$ cat src/rtl/ahb_intc.sv
`default_nettype none
//------------------------------------------------------------------------------
// ahb_intc - latching, masking, fixed-priority interrupt controller on the
// single-cycle register bus; presents one irq/irq_id to the CPU.   Rev 1.0
//------------------------------------------------------------------------------
module ahb_intc #(
  parameter int NSRC = 8
) (
  input  logic            HCLK,
  input  logic            HRESETn,
  input  logic            HSEL,
  input  logic [4:2]      HADDR,
  input  logic            HWRITE,
  input  logic [31:0]     HWDATA,
  output logic [31:0]     HRDATA,
  input  logic [NSRC-1:0] irq_src,
  input  logic            irq_ack,
  output logic            irq,
  output logic [2:0]      irq_id
);

  typedef enum logic [1:0] {
    IDLE    = 2'd0,
    REQ     = 2'd1,
    SERVICE = 2'd2
  } state_t;

  localparam logic [2:0] A_RAW     = 3'd0;
  localparam logic [2:0] A_PENDING = 3'd1;
  localparam logic [2:0] A_ENABLE  = 3'd2;
  localparam logic [2:0] A_EDGE    = 3'd3;
  localparam logic [2:0] A_ACTIVE  = 3'd4;
  localparam logic [2:0] A_EOI     = 3'd5;
  localparam logic [2:0] A_SWSET   = 3'd6;

  state_t          state, state_nxt;
  logic [NSRC-1:0] src_q, pending, enable, edge_sel;
  logic [NSRC-1:0] rise, set_term, clr_term, pending_nxt, eligible, id_onehot;
  logic            wr, eoi_wr, ack_clr, id_eligible;
  logic            irq_nxt, act_valid, act_valid_nxt;
  logic [2:0]      irq_id_nxt, act_id, act_id_nxt, lowest_id;
  logic [31:0]     rdata;
  logic            unused_hwdata;

  assign wr            = HSEL & HWRITE;
  assign eoi_wr        = wr && (HADDR == A_EOI);
  assign unused_hwdata = ^HWDATA[31:NSRC];

  assign rise     = irq_src & ~src_q;
  assign eligible = pending & enable;

  always_comb begin
    id_onehot = '0;
    lowest_id = '0;
    for (int i = 0; i < NSRC; i++) begin
      id_onehot[i] = (irq_id == 3'(i));
    end
    for (int i = NSRC - 1; i >= 0; i--) begin
      if (eligible[i]) lowest_id = 3'(i);
    end
  end

  assign id_eligible = |(eligible & id_onehot);

  // Set is applied after clear so a still-asserted source wins the same cycle.
  always_comb begin
    set_term = (edge_sel & rise) | (~edge_sel & irq_src);
    clr_term = ack_clr ? id_onehot : '0;
    if (wr && (HADDR == A_SWSET))   set_term = set_term | HWDATA[NSRC-1:0];
    if (wr && (HADDR == A_PENDING)) clr_term = clr_term | HWDATA[NSRC-1:0];
    pending_nxt = (pending & ~clr_term) | set_term;
  end

  always_ff @(posedge HCLK or negedge HRESETn) begin
    if (!HRESETn) begin
      src_q    <= '0;
      pending  <= '0;
      enable   <= '0;
      edge_sel <= '0;
    end else begin
      src_q   <= irq_src;
      pending <= pending_nxt;
      if (wr && (HADDR == A_ENABLE)) enable   <= HWDATA[NSRC-1:0];
      if (wr && (HADDR == A_EDGE))   edge_sel <= HWDATA[NSRC-1:0];
    end
  end

  // irq_id is captured on entry to REQ and held until the request resolves.
  always_comb begin
    state_nxt     = state;
    irq_nxt       = irq;
    irq_id_nxt    = irq_id;
    act_valid_nxt = act_valid;
    act_id_nxt    = act_id;
    ack_clr       = 1'b0;
    case (state)
      IDLE: begin
        if (|eligible) begin
          state_nxt  = REQ;
          irq_nxt    = 1'b1;
          irq_id_nxt = lowest_id;
        end
      end
      REQ: begin
        if (irq_ack) begin
          state_nxt     = SERVICE;
          irq_nxt       = 1'b0;
          ack_clr       = 1'b1;
          act_valid_nxt = 1'b1;
          act_id_nxt    = irq_id;
        end else if (!id_eligible) begin
          state_nxt = IDLE;
          irq_nxt   = 1'b0;
        end
      end
      SERVICE: begin
        irq_nxt = 1'b0;
        if (eoi_wr) begin
          state_nxt     = IDLE;
          act_valid_nxt = 1'b0;
          act_id_nxt    = '0;
        end
      end
      default: begin
        state_nxt = IDLE;
        irq_nxt   = 1'b0;
      end
    endcase
  end

  always_ff @(posedge HCLK or negedge HRESETn) begin
    if (!HRESETn) begin
      state     <= IDLE;
      irq       <= 1'b0;
      irq_id    <= '0;
      act_valid <= 1'b0;
      act_id    <= '0;
    end else begin
      state     <= state_nxt;
      irq       <= irq_nxt;
      irq_id    <= irq_id_nxt;
      act_valid <= act_valid_nxt;
      act_id    <= act_id_nxt;
    end
  end

  always_comb begin
    rdata = '0;
    case (HADDR)
      A_RAW:     rdata[NSRC-1:0] = irq_src;
      A_PENDING: rdata[NSRC-1:0] = pending;
      A_ENABLE:  rdata[NSRC-1:0] = enable;
      A_EDGE:    rdata[NSRC-1:0] = edge_sel;
      A_ACTIVE:  rdata = {act_valid, 28'd0, act_id};
      default:   rdata = '0;
    endcase
  end

  assign HRDATA = rdata;

endmodule
`default_nettype wire

$ cat config.mk
export PLATFORM = asap7
export DESIGN_NAME = ahb_intc
export DESIGN_NICKNAME = d
export VERILOG_FILES = /design/src/rtl/ahb_intc.sv
export SDC_FILE = /design/constraint.sdc
export NUM_CORES = 1
export LEC_CHECK = 0
export BUFFER_PORTS_ARGS = -buffer_cell BUFx2_ASAP7_75t_R
export CAP_MARGIN = 20
export CORE_MARGIN = 1
export CORE_UTILIZATION = 40
export CORNER = TC
export CTS_CLUSTER_DIAMETER = 30
export DETAILED_ROUTE_END_ITERATION = 10
export PLACE_DENSITY = 0.63
export SYNTH_ARGS = -nofsm -noshare
export SYNTH_HDL_FRONTEND = slang
export SYNTH_SLANG_ARGS = --single-unit
$ cat constraint.sdc
# times in ps, capacitances in fF
create_clock -name HCLK -period 345 [get_ports HCLK]
set_input_delay 51.75 -clock HCLK [delete_from_list [all_inputs] [get_ports HCLK]]
set_output_delay 51.75 -clock HCLK [all_outputs]
set_load 5 [all_outputs]
**After elaboration in Yosys (flattened, before gate mapping)**

Cells that the tools add are included.
W data, S select, Z words.

- Register bits: 42
- Output and inout port bits: 36
- Bits of input ports: 48
- Word-level logic and storage cells: 87

- Bitwise gates (word level): 14
- Reduce and logical (&&, ||, !) cells: 15
- Equal/unequal tests: 19
- Mux-type cells: 30

Operator list:

| cell | count |
|---|---|
| $and A8 B8 Y8 | 6 |
| $pmux W8 S5 | 1 |
| $or A8 B8 Y8 | 4 |
| $mux W3 | 10 |
| $mux W24 | 1 |
| $mux W8 | 3 |
| $not A8 Y8 | 3 |
| $eq A3 B3 Y1 const B | 7 |
| $reduce_or A8 Y1 | 2 |
| $eq A3 B2 Y1 const B | 4 |
| $mux W2 | 4 |
| $mux W1 | 7 |
| $eq A3 B1 Y1 const B | 2 |
| $logic_not A3 Y1 | 2 |
| $ne A2 B2 Y1 const B | 3 |
| $pmux W2 S3 | 1 |
| $pmux W3 S2 | 1 |
| $reduce_and A3 Y1 | 2 |
| $logic_and A1 B1 Y1 | 5 |
| $pmux W1 S2 | 2 |
| $reduce_and A2 Y1 | 2 |
| $ne A3 B3 Y1 const B | 1 |
| $eq A2 B1 Y1 const B | 1 |
| $eq A2 B2 Y1 const B | 1 |
| other kinds (3) | 3 |

**Longest topological paths before layout**

Gate-level depths: netlist of run 1.

- Word-level depth: 9
- Gate-level depth with buffers: 8
- Gate-level depth less buffers: 5

**Least setup slack after synthesis of run 1**

Ideal clock, no wire load.

- Kind: input to output
- From: input port HADDR[3] in the netlist's numbering
- To: output port HRDATA[1]
- Setup slack: 97.5 ps
- Stages on the path: 6
- Required time: 293.2 ps
- Data arrival time: 195.8 ps
- Path through: BUFx6f -> INVx2 -> NAND2x1 -> OA22x2 -> OA222x2 -> INVx1

- Cells in the longest elaborated chain, start to end: 2
- Elaborated cells between the ends (all ways): 6

RTL lines:

| item | line | RTL |
|---|---|---|
| start, declared | 12 | `input logic [4:2] HADDR,` |
| $eq A3 B3 Y1 (tied with other cells) | 149 | `case (HADDR)` |
| $pmux W8 S5 * | 149 |  |
| end, declared | 15 | `output logic [31:0] HRDATA,` |

Every way passes the cells marked *; elsewhere a longest branch is shown, timed or not.

**Worst setup path after layout of run 1**

- From: register edge_sel[0]
- To: output port HRDATA[0]

- Cells in the longest elaborated chain, start to end: 1

RTL lines:

| item | line | RTL |
|---|---|---|
| start, declared | 37 | `logic [NSRC-1:0] src_q, pending, enable, edge_sel;` |
| start signal, assigned | 84 | `if (wr && (HADDR == A_EDGE)) edge_sel <= HWDATA[NSRC-1:0];` |
| $pmux W8 S5 | 149 |  |

No other way between the ends.

==> metrics.txt, run 1 <==
# TYPE chip_impl_metric gauge
chip_impl_info{name="status",value="completed"} 1
chip_impl_info{name="crit_path_top_delay_cell",value="DFFASRHQNx1"} 1
chip_impl_metric{name="finalSetupViolations",unit=""} 0
chip_impl_metric{name="io-pin-count",unit=""} 84
chip_impl_metric{name="worst_r2r_path_depth",unit=""} 5
chip_impl_metric{name="reg2reg_setup_slack",unit="ps"} 75
chip_impl_info{name="r2r_start",value="irq_id[0]"} 1
chip_impl_metric{name="ctsLongestPathBuffers",unit=""} 2
chip_impl_info{name="critPathLaunchType",value="register"} 1
chip_impl_metric{name="leakagePower",unit="uW"} 0.0270
chip_impl_info{name="min-delay-start",value="irq_src[3]"} 1
chip_impl_metric{name="first_global_vias",unit=""} 2646
chip_impl_info{name="path_cells",value="AND2x2 > AO21x1 > OR3x1 > OAI21x1 > BUFx2"} 1
chip_impl_metric{name="clock-skew-final",unit="ps"} 5.14
chip_impl_metric{name="htreeDepth",unit=""} 2
chip_impl_metric{name="vias",unit=""} 2830
chip_impl_info{name="path_class",value="register to output pin"} 1
chip_impl_metric{name="max_slew.worst_pin.slew",unit="ps"} 189
chip_impl_metric{name="insertedDiodeCount",unit=""} 0
chip_impl_metric{name="wire_length_of_the_first_global_routing_pass",unit="mm"} 1.31
chip_impl_metric{name="signal_arrival_time_at_the_worst_endpoint",unit="ps"} 254
chip_impl_info{name="synth_largest_area_cell",value="DFFASRHQNx1"} 1
chip_impl_metric{name="antenna_violating_nets_post_route",unit=""} 0
chip_impl_metric{name="global_placer_s_final_weighted_congestion",unit=""} 0.563
chip_impl_metric{name="achievable-frequency",unit="GHz"} 3.27
chip_impl_metric{name="rows",unit=""} 35
chip_impl_metric{name="finish.net_count",unit=""} 398
chip_impl_metric{name="m3_wirelength",unit="um"} 393
chip_impl_metric{name="floorplan.initialDensity",unit="%"} 41.6
chip_impl_metric{name="total_power",unit="uW"} 542
chip_impl_metric{name="worst_ep_required_time",unit="ps"} 293
chip_impl_metric{name="period_minus_slack",unit="ps"} 306
chip_impl_metric{name="synthesis.area_per_instance",unit="sq um"} 0.142
chip_impl_metric{name="groute.usage.overall",unit="%"} 7.37
chip_impl_metric{name="routedLengthm2",unit="um"} 318
chip_impl_metric{name="maxSlewViolCount",unit=""} 0
chip_impl_metric{name="routed_wirelength",unit="um"} 822
chip_impl_info{name="rr_endpoint",value="irq"} 1
chip_impl_metric{name="drt_iter0_markers",unit=""} 81
chip_impl_metric{name="post_cts.resized_instances",unit=""} 0
chip_impl_metric{name="worst_setup_hold_path_clk_slew",unit="ps"} 42
chip_impl_metric{name="synth.yosys.seq_area_share",unit="%"} 41.7
chip_impl_metric{name="clock_latency",unit="ps"} 56
chip_impl_info{name="synth.top_cells.by_area",value="DFFASRHQNx1, OA21x2, NAND2x1"} 1
chip_impl_metric{name="buffer_ports.inserted",unit=""} 36
chip_impl_metric{name="ys.warnings.count",unit=""} 1
chip_impl_metric{name="post-synth-top-area-fraction",unit="%"} 41.7
chip_impl_metric{name="dieWidth",unit="um"} 11.8
chip_impl_metric{name="firstDrtPassIters",unit=""} 4
chip_impl_metric{name="fin_util",unit="%"} 47.8
chip_impl_info{name="cts_root_buf",value="BUFx2"} 1
chip_impl_info{name="tritoncts",value="done"} 1
chip_impl_info{name="hold_path_class",value="primary input to register"} 1
chip_impl_metric{name="die_area",unit="sq um"} 138
chip_impl_metric{name="final_report_hold_violation_count",unit=""} 0
chip_impl_metric{name="dieHeight",unit="um"} 11.8
chip_impl_metric{name="netlist_area",unit="sq um"} 38.2
chip_impl_metric{name="timing.slew.headroom",unit="%"} 40.9
chip_impl_metric{name="holdPathStages",unit=""} 2
chip_impl_metric{name="layout_worst_path_cycle_share",unit="%"} 88.7
chip_impl_metric{name="power_density",unit="mW/mm^2"} 12400
chip_impl_metric{name="hpwlAfterDp",unit="um"} 626
chip_impl_metric{name="vdd_ir_drop_max",unit="uV"} 3440
chip_impl_metric{name="tritoncts_num_sinks",unit=""} 42
chip_impl_metric{name="cp_max_fo",unit=""} 3
chip_impl_metric{name="worst_path_largest_cell_delay",unit="ps"} 75
chip_impl_metric{name="wire_length_on_m4",unit="um"} 82
chip_impl_metric{name="maxCapViolations",unit=""} 0
chip_impl_metric{name="register_area",unit="sq um"} 15.9
chip_impl_metric{name="postSynthRegisterBits",unit=""} 42
chip_impl_metric{name="final_layout_size_suffix_gt1_share",unit="%"} 31.6
chip_impl_metric{name="netlist-cell-type-count",unit=""} 33
chip_impl_metric{name="cts_made_buffers",unit=""} 5
chip_impl_metric{name="grt_start_max_net_pins",unit=""} 43
chip_impl_metric{name="synthesis.instances",unit=""} 269
chip_impl_info{name="timing.critical_path.to_type",value="output pin"} 1
chip_impl_metric{name="totalNegativeSetupSlack",unit="ps"} 0
chip_impl_metric{name="route.detailed.vias_per_inst",unit=""} 6.72
chip_impl_info{name="top_layer_used_by_detailed_routing",value="M5"} 1
chip_impl_metric{name="drc",unit=""} 0
chip_impl_metric{name="fillCellCount",unit=""} 548
chip_impl_metric{name="multi_input_area",unit="sq um"} 18.1
chip_impl_info{name="sink_of_the_worst_hold_path",value="src_q[3]"} 1
chip_impl_metric{name="fp.coreArea",unit="sq um"} 91.9
chip_impl_info{name="rsz0062_at_grt",value="no"} 1
chip_impl_metric{name="gr-total-overflow",unit=""} 0
chip_impl_metric{name="avgRoutedWirePerCell",unit="um"} 1.95
chip_impl_metric{name="area.growth.synth_to_final",unit="%"} 14.9
[cells in the mapped netlist]
cell type	count
AND2x2	5
AND3x1	6
AND4x1	1
AND5x2	2
AO21x1	19
AO221x1	2
AO32x1	7
AOI21x1	7
AOI221x1	1
AOI22x1	1
BUFx12f	1
BUFx2	27
BUFx3	4
BUFx6f	4
DFFASRHQNx1	42
INVx1	13
INVx2	3
INVx6	1
NAND2x1	24
NAND2x2	1
NOR2x1	20
OA211x2	4
OA21x2	26
OA222x2	3
OA22x2	4
OAI21x1	10
OAI22x1	8
OR2x2	7
OR3x1	7
OR4x1	3
OR5x1	4
TIEHIx1	1
TIELOx1	1
[cell families (layout without fill, tap and decap cells)]
family,Yosys count,after routing,share of synthesized area [%]
buf+inv,53,72,10.5
flops,42,42,41.7
simple gates,80,80,20.0
other cells,2,65,0.229
compound gates,92,92,27.5
[cell usage in the layout, fill, tap and decap left out, drive strengths merged]
| master | instances |
|---|---|
| OR4 | 3 |
| OA21 | 26 |
| INV | 19 |
| OR2 | 7 |
| OA22 | 4 |
| OA211 | 4 |
| BUF | 53 |
| OA222 | 3 |
| AO21 | 19 |
| AND2 | 5 |
| AO221 | 2 |
| AND3 | 6 |
| AOI21 | 7 |
| TIELO | 23 |
| OAI21 | 10 |
| OR5 | 4 |
| AND5 | 2 |
| AOI221 | 1 |
| NOR2 | 20 |
| OAI22 | 8 |
| NAND2 | 25 |
| OR3 | 7 |
| AND4 | 1 |
| AO32 | 7 |
| TIEHI | 42 |
| AOI22 | 1 |
| DFFASRHQN | 42 |
[state kept, by name (all words and copies together) (netlist names)]
name,cells
pending,8
enable,8
state,2
edge_sel,8
src_q,8
act_id,3
irq,1
irq_id,3
act_valid,1
[metrics by stage]
stage	std cells	setup WS, ps	cell area [sq um]	hold WS (ps)
2_1_floorplan	332	97.5	40.9	30.6
3_3_place_gp	405	39.7	42.7	56.6
3_5_place_dp	405	40.1	42.7	57.7
4_1_cts	421	37.8	43.9	7.28
5_1_grt	421	28.5	43.9	4.02
6_report	421	38.8	43.9	8.40
[per-layer routing]
layer,global-route usage [%],vias to the layer above
M7,0,-
M6,0,0
M5,1.88,0
M4,2.54,35
M3,14.5,175
M2,17.1,1595
M1,-,1025
[what timing repair did]
| item | 4_1_cts | 5_1_grt |
|---|---|---|
| hold buffers | 8 | 0 |
| setup buffers | 0 | 0 |
| endpoints found under the setup margin | 0 | 0 |
| hold endpoints to repair | 8 | 0 |
[final cells by class]
type	instances	share of cell area, %
Multi-Input combinational cell	172	41.3
Sequential cell	42	36.3
Timing Repair Buffer	47	7.91
Tie cell	65	6.48
Tap cell	70	4.65
Inverter	17	1.96
Clock buffer	6	0.997
Clock inverter	2	0.366
[critical path, delay by kind of cell (launching register included)]
family                 cells  cell delay, ps
buffers and inverters      1              31
AOI/OAI and AO/OA          2              31
DFF                        1              75
and+or+nand+nor            2              61
[power breakdown]
group	switching (uW)	leakage (uW)	internal, uW
Combinational	127	0.0186	111
Sequential	55.2	0.00780	179
Clock	49.5	0.000588	20.3
[worst max path at each step]
stage	startpoint	depth (start not counted)	to	slack, ps
global route	edge_sel[0]	5	HRDATA[0]	28
finish	edge_sel[0]	5	HRDATA[0]	39
CTS	edge_sel[0]	5	HRDATA[0]	38
global placement	HADDR[3]	7	HRDATA[2]	40
detailed placement	HADDR[3]	7	HRDATA[2]	40
floorplan	HADDR[3]	6	HRDATA[1]	97
No activity file was read; power rests on OpenSTA's default activity.
==> run 2: changes to the inputs <==
Settings changed: BUFFER_PORTS_ARGS -buffer_cell BUFx2_ASAP7_75t_R to default, DONT_BUFFER_PORTS from default to 1, PLACE_DENSITY 0.63 to 0.55.
==> run 2 against run 1 <==
Effect of this change: final area down 2.3%; clock power increased by 30%; combinational power shrank 3%; maximum frequency up 3.2%.
==> metrics.txt, run 2 (same netlist as run 1, synthesis figures left out) <==
# TYPE chip_impl_metric gauge
chip_impl_metric{name="hpwlAfterDp",unit="um"} 647
chip_impl_metric{name="io-pin-count",unit=""} 84
chip_impl_info{name="timing.critical_path.to_type",value="output pin"} 1
chip_impl_info{name="min-delay-start",value="irq_src[1]"} 1
chip_impl_metric{name="worst_setup_hold_path_clk_slew",unit="ps"} 40
chip_impl_metric{name="area.growth.synth_to_final",unit="%"} 12.3
chip_impl_info{name="cts_root_buf",value="BUFx2"} 1
chip_impl_info{name="path_class",value="register to output pin"} 1
chip_impl_metric{name="route.detailed.vias_per_inst",unit=""} 6.72
chip_impl_info{name="status",value="completed"} 1
chip_impl_metric{name="maxCapViolations",unit=""} 0
chip_impl_metric{name="gr-total-overflow",unit=""} 0
chip_impl_metric{name="global_placer_s_final_weighted_congestion",unit=""} 0.556
chip_impl_info{name="tritoncts",value="done"} 1
chip_impl_metric{name="vias",unit=""} 2707
chip_impl_metric{name="finalSetupViolations",unit=""} 0
chip_impl_metric{name="ctsLongestPathBuffers",unit=""} 2
chip_impl_info{name="critPathLaunchType",value="register"} 1
chip_impl_metric{name="tritoncts_num_sinks",unit=""} 42
chip_impl_metric{name="first_global_vias",unit=""} 2490
chip_impl_metric{name="buffer_ports.inserted",unit=""} 0
chip_impl_metric{name="routedLengthm2",unit="um"} 338
chip_impl_metric{name="dieWidth",unit="um"} 11.8
chip_impl_metric{name="groute.usage.overall",unit="%"} 7.84
chip_impl_metric{name="htreeDepth",unit=""} 2
chip_impl_info{name="most-common-layout-cells",value="DFFASRHQNx1, TIEHIx1, BUFx2"} 1
chip_impl_metric{name="post_layout_nonfiller_instances",unit=""} 403
chip_impl_metric{name="totalNegativeSetupSlack",unit="ps"} 0
chip_impl_metric{name="clock-skew-final",unit="ps"} 5.14
chip_impl_info{name="critPathLaunch",value="pending[1]"} 1
chip_impl_metric{name="leakagePower",unit="uW"} 0.0261
chip_impl_metric{name="antenna_violating_nets_post_route",unit=""} 0
chip_impl_metric{name="timing.slew.headroom",unit="%"} 42.1
chip_impl_metric{name="final_report_hold_violation_count",unit=""} 0
chip_impl_metric{name="maxSlewViolCount",unit=""} 0
chip_impl_metric{name="cp_max_fo",unit=""} 6
chip_impl_metric{name="worst_ep_required_time",unit="ps"} 293
chip_impl_metric{name="final_setup_slack_of_the_worst_path",unit="ps"} 48.2
chip_impl_metric{name="die_area",unit="sq um"} 138
chip_impl_metric{name="power_density",unit="mW/mm^2"} 12900
chip_impl_metric{name="drt_iter0_markers",unit=""} 61
chip_impl_metric{name="fillCellCount",unit=""} 526
chip_impl_metric{name="cts_made_buffers",unit=""} 5
chip_impl_metric{name="signal_arrival_time_at_the_worst_endpoint",unit="ps"} 245
chip_impl_metric{name="m3_wirelength",unit="um"} 429
chip_impl_metric{name="rows",unit=""} 35
chip_impl_info{name="r2r_start",value="irq_id[2]"} 1
chip_impl_metric{name="fp.coreArea",unit="sq um"} 91.9
chip_impl_metric{name="routed_wirelength",unit="um"} 878
chip_impl_metric{name="wire_length_on_m4",unit="um"} 87
chip_impl_metric{name="insertedDiodeCount",unit=""} 0
chip_impl_metric{name="layout_worst_path_cycle_share",unit="%"} 86.0
chip_impl_metric{name="placed_cells_incl_taps",unit=""} 370
chip_impl_metric{name="final_layout_size_suffix_gt1_share",unit="%"} 27.9
chip_impl_metric{name="achievable-frequency",unit="GHz"} 3.37
chip_impl_metric{name="avgRoutedWirePerCell",unit="um"} 2.18
chip_impl_metric{name="wire_length_of_the_first_global_routing_pass",unit="mm"} 1.35
chip_impl_metric{name="finish.net_count",unit=""} 380
chip_impl_metric{name="vdd_ir_drop_max",unit="uV"} 3190
chip_impl_info{name="hold_path_class",value="primary input to register"} 1
chip_impl_metric{name="clock_latency",unit="ps"} 55
chip_impl_metric{name="max_slew.worst_pin.slew",unit="ps"} 185
chip_impl_metric{name="drc",unit=""} 0
chip_impl_metric{name="dp_worst_setup_slack",unit="ps"} 68.5
chip_impl_metric{name="floorplan.initialDensity",unit="%"} 41.6
chip_impl_metric{name="period_minus_slack",unit="ps"} 297
chip_impl_metric{name="cts_setup_buffers",unit=""} 0
chip_impl_metric{name="grt_start_max_net_pins",unit=""} 43
chip_impl_info{name="rsz0062_at_grt",value="no"} 1
chip_impl_metric{name="dieHeight",unit="um"} 11.8
chip_impl_metric{name="firstDrtPassIters",unit=""} 4
run 2: path summary, 6_finish.rpt:
| kind | endpoint | slack, ps | cells past startpoint |
|---|---|---|---|
| worst max register to register | irq | 70 | 5 |
| worst max-delay path | HRDATA[1] | 48 | 3 |
| max in group asynchronous | pending[0] | 281 | 1 |
| min in group asynchronous | enable[5] | 29 | 1 |
| worst min-delay path | pending[1] | 3 | 3 |
| worst min register to register | act_id[0] | 55 | 1 |
run 2: per-layer routing:
layer,GRT usage [%],share of wire [%],up-vias
M7,0,0,-
M6,0,0,0
M5,1.48,2.5,0
M4,3.19,9.9,30
M3,16.1,49,143
M2,17.5,38,1545
M1,-,-,989
run 2: metrics by stage:
step | util, % | area [sq um] | hold slack, ps | power [uW]
floorplan | - | 40.9 | 30.6 | 436
global placement | 43.7 | 40.2 | 32.1 | 457
detailed placement | 43.7 | 40.2 | 32.0 | 458
CTS | 46.7 | 42.9 | 2.97 | 555
global route | 46.7 | 42.9 | 0.272 | 573
finish | 46.7 | 42.9 | 3.19 | 553
run 2: cell type report:
type,instances,area [sq um],share of cell area [%]
Tap cell,70,2.04,4.76
Timing Repair Buffer,29,2.17,5.07
Sequential cell,42,15.9,37.1
Multi-Input combinational cell,172,18.1,42.3
Clock buffer,8,0.889,2.07
Inverter,17,0.860,2.01
Tie cell,65,2.84,6.63
run 2: report_power, final:
part	internal (uW)	leakage [uW]	switching (uW)
Combinational	105	0.0173	124
Clock	43.8	0.00106	47.2
Sequential	179	0.00780	53.2
run 2: repair_timing:
item	CTS	global route
resized for setup	0	0
hold buffers	25	0
hold endpoints to repair	74	0
run 2: critical path, stage by stage (launching register included):
cell	delay (ps)
DFFASRHQNx1	91
OA22x2	40
OA222x2	31
INVx1	26
==> run 3: changes to the inputs <==
Settings changed: CTS_BUF_LIST from default to BUFx4_ASAP7_75t_R BUFx8_ASAP7_75t_R, PLACE_DENSITY 0.55 to 0.59.
==> run 3 against run 2 <==
Effect of this change: setup slack improved by 3.4 ps; clock power grew 11%; sequential power barely moved; die area is the same; non-clock buffer count grew 1; final area up 0.51%; worst hold slack worse by 0.089 ps; global-route usage decreased by 0.19 points; total power up 1.9%; first-iteration DRC count is 39% higher; critical endpoint unchanged; register-to-register slack improved by 2 ps.
==> metrics.txt, run 3 (same netlist as run 1, synthesis figures left out) <==
# TYPE chip_impl_metric gauge
chip_impl_metric{name="worst_ep_required_time",unit="ps"} 293
chip_impl_metric{name="worst-path-stages",unit=""} 3
chip_impl_info{name="r2r_start",value="irq_id[2]"} 1
chip_impl_metric{name="achievable-frequency",unit="GHz"} 3.41
chip_impl_metric{name="leakagePower",unit="uW"} 0.0265
chip_impl_metric{name="dieHeight",unit="um"} 11.8
chip_impl_metric{name="power.sequential.fraction",unit="%"} 41.8
chip_impl_metric{name="drc",unit=""} 0
chip_impl_metric{name="cts_setup_buffers",unit=""} 0
chip_impl_metric{name="internal_power",unit="uW"} 341
chip_impl_metric{name="switching_pwr",unit="uW"} 223
chip_impl_metric{name="cp.buffers_inverters",unit=""} 1
chip_impl_metric{name="global_placer_s_final_weighted_congestion",unit=""} 0.578
chip_impl_metric{name="vias",unit=""} 2756
chip_impl_metric{name="power.share.clock",unit="%"} 18.0
chip_impl_metric{name="cts-hold-fix-buffers",unit=""} 25
chip_impl_metric{name="worst_r2r_path_depth",unit=""} 5
chip_impl_metric{name="ctsLongestPathBuffers",unit=""} 2
chip_impl_metric{name="vdd_ir_drop_max",unit="uV"} 4160
chip_impl_metric{name="cp_max_fo",unit=""} 6
chip_impl_info{name="min-delay-start",value="HWDATA[7]"} 1
chip_impl_metric{name="floorplan.initialDensity",unit="%"} 41.6
chip_impl_metric{name="routed_wirelength",unit="um"} 857
chip_impl_metric{name="htreeDepth",unit=""} 2
chip_impl_metric{name="layout_worst_path_cycle_share",unit="%"} 85.0
chip_impl_info{name="timing.critical_path.to_type",value="output pin"} 1
chip_impl_metric{name="groute.layer.m4.usage",unit="%"} 2.84
chip_impl_info{name="critPathLaunch",value="pending[1]"} 1
chip_impl_info{name="critical-path-top-delay-family",value="flip-flops"} 1
chip_impl_info{name="path_cells",value="OA22x2 > OA222x2 > INVx1"} 1
chip_impl_metric{name="maxCapViolations",unit=""} 0
chip_impl_metric{name="use_m3",unit="%"} 15.6
chip_impl_info{name="global_route.peak_usage_layer",value="M2"} 1
chip_impl_metric{name="max_slew.worst_pin.slew",unit="ps"} 189
chip_impl_metric{name="post_cts.resized_instances",unit=""} 0
chip_impl_metric{name="rows",unit=""} 35
chip_impl_metric{name="die_area",unit="sq um"} 138
chip_impl_metric{name="finalSetupViolations",unit=""} 0
chip_impl_metric{name="grt_start_max_net_pins",unit=""} 43
chip_impl_metric{name="worst_setup_hold_path_clk_slew",unit="ps"} 24
chip_impl_info{name="path_class",value="register to output pin"} 1
chip_impl_metric{name="totalNegativeSetupSlack",unit="ps"} 0
chip_impl_metric{name="signal_arrival_time_at_the_worst_endpoint",unit="ps"} 242
chip_impl_metric{name="power.combinational.fraction",unit="%"} 40.2
chip_impl_metric{name="final_layout_size_suffix_gt1_share",unit="%"} 28.1
chip_impl_metric{name="period_minus_slack",unit="ps"} 293
chip_impl_metric{name="groute.usage.overall",unit="%"} 7.65
chip_impl_info{name="rsz0062_at_grt",value="no"} 1
chip_impl_metric{name="antenna_violating_nets_post_route",unit=""} 0
chip_impl_metric{name="area.growth.synth_to_final",unit="%"} 12.9
chip_impl_metric{name="worst_path_largest_cell_delay",unit="ps"} 88
chip_impl_metric{name="avgRoutedWirePerCell",unit="um"} 2.12
chip_impl_metric{name="cts_made_buffers",unit=""} 5
chip_impl_metric{name="finish.net_count",unit=""} 381
chip_impl_info{name="critPathLaunchType",value="register"} 1
chip_impl_metric{name="holdWs",unit="ps"} 3.10
chip_impl_metric{name="post_layout_nonfiller_instances",unit=""} 404
chip_impl_metric{name="placed_cells_incl_taps",unit=""} 370
chip_impl_metric{name="clock-skew-final",unit="ps"} 2.99
chip_impl_metric{name="grt_use_m2",unit="%"} 17.3
chip_impl_info{name="most-common-layout-cells",value="DFFASRHQNx1, TIEHIx1, OA21x2, BUFx2, NAND2x1"} 1
chip_impl_metric{name="buffer_ports.inserted",unit=""} 0
chip_impl_metric{name="clock_latency",unit="ps"} 56
chip_impl_info{name="crit_path_top_delay_cell",value="DFFASRHQNx1"} 1
chip_impl_metric{name="route.detailed.vias_per_inst",unit=""} 6.82
chip_impl_metric{name="first_global_vias",unit=""} 2595
chip_impl_metric{name="firstDrtPassIters",unit=""} 4
chip_impl_metric{name="power_density",unit="mW/mm^2"} 13100
chip_impl_info{name="tritoncts",value="done"} 1
chip_impl_metric{name="io-pin-count",unit=""} 84
chip_impl_metric{name="hpwlAfterDp",unit="um"} 627
chip_impl_metric{name="p_sw_share",unit="%"} 39.5
chip_impl_metric{name="fp.coreArea",unit="sq um"} 91.9
chip_impl_metric{name="timing.slew.headroom",unit="%"} 41.0
chip_impl_metric{name="dieWidth",unit="um"} 11.8
chip_impl_info{name="hold_path_class",value="primary input to register"} 1
chip_impl_metric{name="holdPathStages",unit=""} 1
chip_impl_info{name="cts_root_buf",value="BUFx4"} 1
chip_impl_metric{name="maxSlewViolCount",unit=""} 0
chip_impl_metric{name="gr-total-overflow",unit=""} 0
chip_impl_metric{name="final_report_hold_violation_count",unit=""} 0
chip_impl_metric{name="drt_iter0_markers",unit=""} 85
chip_impl_info{name="status",value="completed"} 1
chip_impl_metric{name="total_power",unit="uW"} 564
chip_impl_metric{name="insertedDiodeCount",unit=""} 0
chip_impl_metric{name="tritoncts_num_sinks",unit=""} 42
chip_impl_metric{name="wire_length_of_the_first_global_routing_pass",unit="mm"} 1.34
## run 3: cell count changes in the layout (fill, tap and decap cells not counted)
cell / delta
BUFx2: -4
BUFx4: +5
## run 3: power by group through the flow
stage	combinational, uW	sequential, uW	clock [uW]
floorplan	214	222	0
global placement	216	240	0
detailed placement	217	240	0
CTS	226	236	103
global route	237	240	107
finish	227	236	101
## run 3: routing by layer
layer / vias to the layer above / wire (um)
M4: 31 / 98
M2: 1556 / 322
M5: 0 / 23
M3: 178 / 413
M1: 991 / -
M7: - / 0
M6: 0 / 0
## run 3: layout make-up
class,count,area [sq um]
clock buffer,8,1.04
fill,522,48.8
inverter,17,0.860
multi-input combinational,172,18.1
sequential,42,15.9
tap,70,2.04
tie,65,2.84
timing repair buffer,30,2.25
## run 3: worst paths after layout
check / slack, ps / end
max in group asynchronous: 280 / src_q[1]
min: 3 / pending[7]
max reg2reg: 72 / state[0]
min in group asynchronous: 26 / state[1]
min reg2reg: 56 / act_valid
max: 52 / HRDATA[1]
## run 3: per-stage QoR
step	utilization, %	area, sq um	setup WS, ps
6_report	46.9	43.1	51.6
3_3_place_gp	43.7	40.2	69.1
4_1_cts	46.8	43.0	51.0
3_5_place_dp	43.7	40.2	68.0
5_1_grt	46.9	43.1	45.1
2_1_floorplan	-	40.9	97.5
